[src/rtl/uart_pkg.sv]
// Shared UART definitions: frame defaults and the transmit/receive state encoding.
// The transmitter's optional parity stage is enabled with UART_TX_PARITY_EN.
package uart_pkg;

  localparam int UART_DBIT    = 8;
  localparam int UART_SB_TICK = 16;
  localparam int UART_OVS     = 16;

  typedef enum logic [2:0] {
    ST_IDLE   = 3'd0,
    ST_START  = 3'd1,
    ST_DATA   = 3'd2,
    ST_PARITY = 3'd3,
    ST_STOP   = 3'd4
  } uart_state_e;

endpackage

[src/rtl/transmitter_if.sv]
// Byte handshake between a TX source (fifo / register block) and the transmitter.
// With UART_TX_PARITY_EN the parity_odd select travels with the handshake.
interface transmitter_if
  import uart_pkg::*;
#(
  parameter int DBIT = UART_DBIT
);
  logic            tx_start;
  logic [DBIT-1:0] tx_dataIn;
  logic            tx_busy;
  logic            tx_doneTick;
`ifdef UART_TX_PARITY_EN
  logic            parity_odd;

  modport master (output tx_start, tx_dataIn, parity_odd, input tx_busy, tx_doneTick);
  modport slave  (input tx_start, tx_dataIn, parity_odd, output tx_busy, tx_doneTick);
`else
  modport master (output tx_start, tx_dataIn, input tx_busy, tx_doneTick);
  modport slave  (input tx_start, tx_dataIn, output tx_busy, tx_doneTick);
`endif
endinterface

[src/rtl/transmitter.sv]
// UART serial transmitter: start, DBIT data bits LSB first, optional parity, stop.
// Define UART_TX_PARITY_EN to insert the parity bit (even, or odd via parity_odd).
module transmitter
  import uart_pkg::*;
#(
  parameter int DBIT    = UART_DBIT,
  parameter int SB_TICK = UART_SB_TICK,
  parameter int OVS     = UART_OVS
) (
  input  logic         clk,
  input  logic         rst_n,
  input  logic         s_tick,
  transmitter_if.slave bus,
  output logic         tx
);

  localparam int CW = $clog2(SB_TICK) + 1;
  localparam logic [CW-1:0] OVS_LAST = CW'(OVS - 1);
  localparam logic [CW-1:0] SB_LAST  = CW'(SB_TICK - 1);
  localparam logic [2:0]    N_LAST   = 3'(DBIT - 1);

  uart_state_e     state_q, state_d;
  logic [CW-1:0]   s_cnt_q, s_cnt_d;
  logic [2:0]      n_cnt_q, n_cnt_d;
  logic [DBIT-1:0] b_q, b_d;
  logic            tx_q, tx_d;
  logic            busy_q, busy_d;
  logic            done_q, done_d;
`ifdef UART_TX_PARITY_EN
  logic            par_q, par_d;
  localparam uart_state_e AFTER_DATA = ST_PARITY;
`else
  localparam uart_state_e AFTER_DATA = ST_STOP;
`endif

  always_ff @(posedge clk) begin
    if (!rst_n) begin
      state_q <= ST_IDLE;
      s_cnt_q <= '0;
      n_cnt_q <= '0;
      b_q     <= '0;
      tx_q    <= 1'b1;
      busy_q  <= 1'b0;
      done_q  <= 1'b0;
`ifdef UART_TX_PARITY_EN
      par_q   <= 1'b0;
`endif
    end else begin
      state_q <= state_d;
      s_cnt_q <= s_cnt_d;
      n_cnt_q <= n_cnt_d;
      b_q     <= b_d;
      tx_q    <= tx_d;
      busy_q  <= busy_d;
      done_q  <= done_d;
`ifdef UART_TX_PARITY_EN
      par_q   <= par_d;
`endif
    end
  end

  always_comb begin
    state_d = state_q;
    s_cnt_d = s_cnt_q;
    n_cnt_d = n_cnt_q;
    b_d     = b_q;
    busy_d  = busy_q;
    done_d  = 1'b0;
    tx_d    = 1'b1;
`ifdef UART_TX_PARITY_EN
    par_d   = par_q;
`endif
    case (state_q)
      ST_IDLE: begin
        // Refuse a start during the doneTick cycle so frames get at least one idle-high clk.
        if (bus.tx_start && !done_q) begin
          b_d     = bus.tx_dataIn;
          s_cnt_d = '0;
          state_d = ST_START;
          busy_d  = 1'b1;
`ifdef UART_TX_PARITY_EN
          par_d   = ^bus.tx_dataIn;
`endif
        end
      end
      ST_START: begin
        tx_d = 1'b0;
        if (s_tick) begin
          if (s_cnt_q == OVS_LAST) begin
            s_cnt_d = '0;
            n_cnt_d = '0;
            state_d = ST_DATA;
          end else begin
            s_cnt_d = s_cnt_q + CW'(1);
          end
        end
      end
      ST_DATA: begin
        tx_d = b_q[0];
        if (s_tick) begin
          if (s_cnt_q == OVS_LAST) begin
            s_cnt_d = '0;
            b_d     = b_q >> 1;
            if (n_cnt_q == N_LAST) state_d = AFTER_DATA;
            else                   n_cnt_d = n_cnt_q + 3'd1;
          end else begin
            s_cnt_d = s_cnt_q + CW'(1);
          end
        end
      end
`ifdef UART_TX_PARITY_EN
      ST_PARITY: begin
        tx_d = par_q ^ bus.parity_odd;
        if (s_tick) begin
          if (s_cnt_q == OVS_LAST) begin
            s_cnt_d = '0;
            state_d = ST_STOP;
          end else begin
            s_cnt_d = s_cnt_q + CW'(1);
          end
        end
      end
`endif
      ST_STOP: begin
        if (s_tick) begin
          if (s_cnt_q == SB_LAST) begin
            s_cnt_d = '0;
            state_d = ST_IDLE;
            done_d  = 1'b1;
            busy_d  = 1'b0;
          end else begin
            s_cnt_d = s_cnt_q + CW'(1);
          end
        end
      end
      default: state_d = ST_IDLE;
    endcase
  end

  // tx is the flop output, so it trails the state register by one clk.
  assign tx              = tx_q;
  assign bus.tx_busy     = busy_q;
  assign bus.tx_doneTick = done_q;

endmodule

[src/flat_wrapper.sv]
// flat-port wrapper written by rule: the top's interface ports become plain ports
module transmitter_flat import uart_pkg::*;
#(
  parameter int DBIT    = UART_DBIT,
  parameter int SB_TICK = UART_SB_TICK,
  parameter int OVS     = UART_OVS
)
  (clk, rst_n, s_tick, tx, bus_tx_start, bus_tx_dataIn, bus_tx_busy, bus_tx_doneTick);
  transmitter_if #(.DBIT(DBIT)) bus_i ();
  input  logic clk;
  input  logic rst_n;
  input  logic s_tick;
  output logic tx;
  input wire logic [$bits(bus_i.tx_start)-1:0] bus_tx_start;
  input wire logic [$bits(bus_i.tx_dataIn)-1:0] bus_tx_dataIn;
  output wire logic [$bits(bus_i.tx_busy)-1:0] bus_tx_busy;
  output wire logic [$bits(bus_i.tx_doneTick)-1:0] bus_tx_doneTick;
  assign bus_i.tx_start = bus_tx_start;
  assign bus_i.tx_dataIn = bus_tx_dataIn;
  assign bus_tx_busy = bus_i.tx_busy;
  assign bus_tx_doneTick = bus_i.tx_doneTick;
  transmitter #(.DBIT(DBIT), .SB_TICK(SB_TICK), .OVS(OVS)) u_core (.clk(clk), .rst_n(rst_n), .s_tick(s_tick), .bus(bus_i), .tx(tx));
endmodule
[config.mk]
export PLATFORM = asap7
export DESIGN_NAME = transmitter_flat
export DESIGN_NICKNAME = d
export VERILOG_FILES = /design/src/rtl/uart_pkg.sv /design/src/rtl/transmitter_if.sv /design/src/rtl/transmitter.sv /design/src/flat_wrapper.sv
export SDC_FILE = /design/constraint.sdc
export NUM_CORES = 1
export LEC_CHECK = 0
export ABC_AREA = 1
export ABC_CLOCK_PERIOD_IN_PS = 430
export BUFFER_PORTS_ARGS = -buffer_cell BUFx2_ASAP7_75t_R
export CAP_MARGIN = 10
export CORE_MARGIN = 1.5
export CORE_UTILIZATION = 60
export CORNER = BC
export CTS_BUF_LIST = BUFx16f_ASAP7_75t_R
export DETAILED_ROUTE_END_ITERATION = 7
export PLACE_DENSITY = 0.9
export SLEW_MARGIN = 10
export SYNTH_ARGS = -nofsm -noshare
export SYNTH_HDL_FRONTEND = slang
export SYNTH_SLANG_ARGS = --single-unit
[constraint.sdc]
# times in ps, capacitances in fF
create_clock -name clk -period 430 [get_ports clk]
set_input_delay 21.5 -clock clk [delete_from_list [all_inputs] [get_ports clk]]
set_output_delay 21.5 -clock clk [all_outputs]
set_load 3 [all_outputs]
# Word-level counts from Yosys, hierarchy flattened
# Cells that the tools add are included.
word_totals:
  regBits: 22
  word_cells: 65
op_classes:
  addsub: 2
  eq_ne: 15
  muxes: 27
  reduce_logical: 14
op_table:
  columns: ["op", "count"]
  rows:
  - ["two-way mux 3 bit", 11]
  - ["two-way mux 8 bit", 3]
  - ["case mux 8 bit (2 select lines)", 1]
  - ["two-way mux 5 bit", 3]
  - ["!= test 2 x 1 -> 1 bit (second input constant)", 6]
  - ["case mux 3 bit (4 select lines)", 1]
  - ["case mux 5 bit (2 select lines)", 1]
  - ["!= test 2 bit (second input constant)", 4]
  - ["AND reduction 4 bit", 2]
  - ["AND reduction 8 bit", 1]
  - ["nonzero test 2 bit", 4]
  - ["== test 3 bit (second input constant)", 2]
  - ["case mux 3 bit (2 select lines)", 1]
  - ["AND reduction 3 bit", 2]
  - ["AND reduction 6 bit", 1]
  - ["adder 5 x 1 -> 5 bit (second input constant)", 1]
  - ["== test 5 x 4 -> 1 bit (second input constant)", 1]
  - ["two-way mux 1 bit", 4]
  - ["case mux 1 bit (2 select lines)", 2]
  - ["adder 3 x 1 -> 3 bit (second input constant)", 1]
  - ["== test 3 x 1 -> 1 bit (second input constant)", 1]
  - ["== test 3 x 2 -> 1 bit (second input constant)", 1]
  - ["logical NOT 3 bit", 1]
  - ["OR reduction 3 bit", 1]
  - ["other kinds (2)", 2]

# Depth between registers and ports, before layout
depth:
  ltp_word: 5
  depth_mapped: 8
  ltp_nobuf: 7

# Worst setup path before layout
# Ideal clock, no wire load.
synth_path:
  kind: "register to register"
  startpoint: "register u_core.s_cnt_q[0]"
  endpoint: "register u_core.b_q[4]"
  setup_ps: 15.4
  arrival_ps: 156.8
  required_ps: 414.6
  path_slack_ps: 257.8
  path_stages_with_launch: 8
  cell_sequence: "DFFHQNx1 NOR2x2 NAND3x2 NAND2x2 NAND2x2 BUFx12f OAI21x1 NOR2x2"
synth_via:
  elab_chain_cells: 3
synth_lines:
  columns: ["item", "line_no", "text"]
  rows:
  - ["start, declared", "transmitter.sv:23", "logic [CW-1:0] s_cnt_q, s_cnt_d;"]
  - ["start signal, assigned", "transmitter.sv:50", "s_cnt_q <= s_cnt_d;"]
  - ["== test 5 x 4 -> 1 bit", "transmitter.sv:101", "if (s_cnt_q == OVS_LAST) begin"]
  - ["!= test 2 x 1 -> 1 bit (no source line)", null, null]
  - ["AND reduction 4 bit (no source line)", null, null]
  - ["end signal, assigned", "transmitter.sv:41", "b_q <= '0;"]
  - ["end signal, assigned", "transmitter.sv:52", "b_q <= b_d;"]
  - ["end, declared", "transmitter.sv:25", "logic [DBIT-1:0] b_q, b_d;"]
# Every way passes these cells.
# A chain may end at the register's enable or synchronous reset.

# Worst setup path after layout
layout_path:
  startpoint: "register u_core.state_q[1]"
  endpoint: "register u_core.b_q[3]"
layout_via:
  elab_chain_cells: 3
  elab_cells_between_ends: 8
layout_lines:
  columns: ["item", "line_no", "text"]
  rows:
  - ["start, declared", "transmitter.sv:22", "uart_state_e state_q, state_d;"]
  - ["start signal, assigned", "transmitter.sv:49", "state_q <= state_d;"]
  - ["== test 3 x 2 -> 1 bit or logical NOT 3 bit (tied branches)", "transmitter.sv:73", "case (state_q)"]
  - ["!= test 2 x 1 -> 1 bit (no source line), or another cell as far along", null, null]
  - ["AND reduction 4 bit (no source line)", null, null]
# Several ways; a longest one is shown, not always the timed one.

==> results.toml <==
[worst_setup_path]
cp_cell_sequence = "NAND3x2 > NOR2x2 > NOR2x2 > NAND2x2 > AND2x2 > NOR2x1"
timing_worst_setup_path_type = "reg2reg"
critPathMostFrequentCell = "NOR2x2_ASAP7_75t_R"
cp_data_arrival_time_ps = 223
worst_path_max_delay_cell = "DFFHQNx1_ASAP7_75t_R"
timing.critical_path.from_type = "register"
r2r_setup_slack_ps = 225
worst_r2r_path_depth = 6
required_time_of_the_worst_setup_path_ps = 448
rr_endpoint = "u_core.b_q[3]"
setup.worst_path.end_class = "register"
reg_to_reg_critical_path_startpoint = "u_core.state_q[1]"
cpLargestDelayFamily = "simple AND/OR/NAND/NOR gates"
critical_path_buf_inv_count = 0
crit_path_max_fanout = 14
critPathMaxStageDelay_ps = 69

[sta]
layout_setup_ws_ps = 224.7
max_freq_mhz = 4872
finalHoldViolations = 0
worst_clock_skew_ps = 1.956
layout_worst_path_cycle_share = 0.4774
timing.final.setup_violations = 0
period_needed_ps = 205.3
worstMarginPinSlew_ps = 109.4
slew_headroom = 0.6580
final.setup.tns_ps = 0
final-max-slew-violation-count = 0
unrepaired_setup_endpoints_after_global_routing = "false"

[synth]
postSynthRegisterBits = 22
async_flop_share = 0
post_synth_most_frequent_cells = "DFFHQNx1_ASAP7_75t_R (22), NOR2x1_ASAP7_75t_R (22), AOI21x1_ASAP7_75t_R (17), INVx1_ASAP7_75t_R (17)"
dominantRegCellSynth = "DFFHQNx1_ASAP7_75t_R"
synth.top_cells.by_area = "DFFHQNx1_ASAP7_75t_R (29%), AOI21x1_ASAP7_75t_R (8.8%), NOR2x1_ASAP7_75t_R (8.6%)"
synth_area_per_cell_sq_um = 0.1300
register_area_share_after_synthesis = 0.2853
synth_cells = 173
synth.yosys.warnings = 1
yosysTopAreaCellShare = 0.2853
synth_nets = 185
netlist.top_cell.by_area = "DFFHQNx1_ASAP7_75t_R"
synthDistinctLibCells = 23
netlist_area_sq_um = 22.48

[route]
drt-vias-per-instance = 5.912
initial_drc_count = 14
detail_route.first_pass.iterations = 2
number_of_remaining_drc_errors = 0
post_drt_wl_per_cell_microns = 1.421
routed_wl_microns = 324
vias = 1348
postRouteAntennaNets = 0

[pwr]
combPwrFrac = 0.163
power.leakage_uw = 0.01477
seqPwrFrac = 0.400
power.clock.fraction = 0.437
peakVddDrop_v = 0.004927
switching_power_share_of_the_total = 0.2518
p_int_uw = 161.7
power.switching_uw = 54.44
power.density_cell_area_nw_per_um2 = 8733

[die]
row_count = 22
die_area_sq_um = 83.19
initial_utilization = 0.6203
die_h_microns = 9.121
core_region_area_sq_um = 36.25
pin_count = 15
die_w_microns = 9.121

[finish]
antenna-diode-count = 0
syn2layout_area_growth_pct = 10.12
fillers = 183
final_core_util = 0.6830
regArea_sq_um = 6.415
multi_input_comb_area_sq_um = 14.01
nets = 197
post-route-cell-area_sq_um = 24.76
final_layout_size_suffix_gt1_frac = 0.2772

[global_routing]
vias_in_the_first_global_route = 1383
grt.total_usage = 0.05297
grt_max_degree = 20
global_route.overflow_total = 0
first_pass_grt_wire_length_microns = 595

[flow_run]
max_cap_viols = 0

[worst_hold_path]
worst_hold_startpoint = "rst_n"
hold_path.class = "in2reg"
hold_path_end = "u_core.b_q[3]"
timing.hold.worst_path_depth = 3

[clocking]
numClockSinks = 22
cts-htree-levels = 1
post_cts.resized_instances = 0
cts_hold_repair.buffers = 0
clk_pin_slew_ps = 8
cts.repair_timing.setup_buffer_count = 0
clock-root-buffer = "BUFx16f_ASAP7_75t_R"
numCtsBuffers = 3
cts_tree = "done"
clk-insertion-delay-late_ps = 29
clock_buffer_depth = 2

[place]
globalplace.congestion = 0.4941
pre_cts_ws_ps = 223.2
placement.cell_area_sq_um = 23.74
buffers_on_ports = 14
detailed_placer_s_ending_hpwl_microns = 268.1

[status]
run_status = "finished, final reports clean"
-- sequential cells by signal, summed over array words and instances (netlist names) --
| signal | cells |
|---|---|
| u_core.bus.tx_doneTick | 1 |
| u_core.s_cnt_q | 5 |
| u_core.state_q | 3 |
| u_core.tx | 1 |
| u_core.bus.tx_busy | 1 |
| u_core.b_q | 8 |
| u_core.n_cnt_q | 3 |
-- cells by family after synthesis --
group | count (synthesis) | share of synthesized area
compound gates | 47 | 0.2276
xor+xnor | 1 | 0.007134
buf+inv | 27 | 0.09144
flops | 22 | 0.2853
simple gates | 76 | 0.3885
-- power groups by stage --
stage	Combinational, uW	Clock, uW	Sequential (uW)
5_1_grt	36.7	98.1	86.6
3_3_place_gp	34.9	0	88.2
2_1_floorplan	34.3	0	87.1
3_5_place_dp	35.3	0	88.2
6_report	35.3	94.4	86.5
4_1_cts	35.4	95.3	86.5
-- stage by stage --
step	hold slack, ps	std cells	total power [uW]
after floorplan	24.92	173	121.4
after global placement	40.22	224	123.0
after CTS	20.50	228	217.3
after detailed placement	41.16	224	123.5
final	21.47	228	216.2
after global routing	20.98	228	221.4
-- worst max path at each step --
stage / start / end / cells past startpoint / slack (ps)
after floorplan: u_core.s_cnt_q[0] / u_core.b_q[4] / 7 / 258
after global placement: u_core.state_q[1] / u_core.s_cnt_q[0] / 6 / 228
after detailed placement: u_core.state_q[1] / u_core.s_cnt_q[0] / 6 / 223
after CTS: u_core.state_q[1] / u_core.b_q[2] / 6 / 227
after global routing: u_core.state_q[1] / u_core.b_q[3] / 6 / 220
final: u_core.state_q[1] / u_core.b_q[3] / 6 / 225
-- layout by cell type (no fill, tap or decap) --
master / n
NAND3x1_ASAP7_75t_R: 8
DFFHQNx1_ASAP7_75t_R: 22
INVx2_ASAP7_75t_R: 3
NOR2x1_ASAP7_75t_R: 22
AOI21x1_ASAP7_75t_R: 17
NAND3x2_ASAP7_75t_R: 3
AO21x1_ASAP7_75t_R: 11
NAND2x2_ASAP7_75t_R: 4
NOR2x2_ASAP7_75t_R: 7
NOR3x1_ASAP7_75t_R: 1
INVx1_ASAP7_75t_R: 17
NAND2x1_ASAP7_75t_R: 16
XOR2x2_ASAP7_75t_R: 1
OAI21x1_ASAP7_75t_R: 16
AND3x1_ASAP7_75t_R: 3
OA21x2_ASAP7_75t_R: 3
AND2x4_ASAP7_75t_R: 3
AND2x2_ASAP7_75t_R: 9
BUFx16f_ASAP7_75t_R: 3
INVx8_ASAP7_75t_R: 1
BUFx2_ASAP7_75t_R: 14
-- worst register-to-register path: cells and delay by family, from the launching register on --
kind          cells  stage delay, ps
simple gates      6             126
flops             1              69
-- layout make-up --
| class | count | share of cell area |
|---|---|---|
| Clock inverter | 1 | 0.002356 |
| Inverter | 20 | 0.04064 |
| Timing Repair Buffer | 14 | 0.04123 |
| Sequential cell | 22 | 0.2591 |
| Multi-Input combinational cell | 124 | 0.5660 |
| Clock buffer | 3 | 0.03887 |
| Tap cell | 44 | 0.05183 |
-- routing by layer --
metal  up-vias  track usage  wire, microns
M3          39       0.1065            165
M4          17      0.01427             13
M7           -            0              0
M2         720       0.1130            128
M6           0            0              0
M1         572            -              -
M5           0      0.02367             16
(Power assumes the default switching activity.)
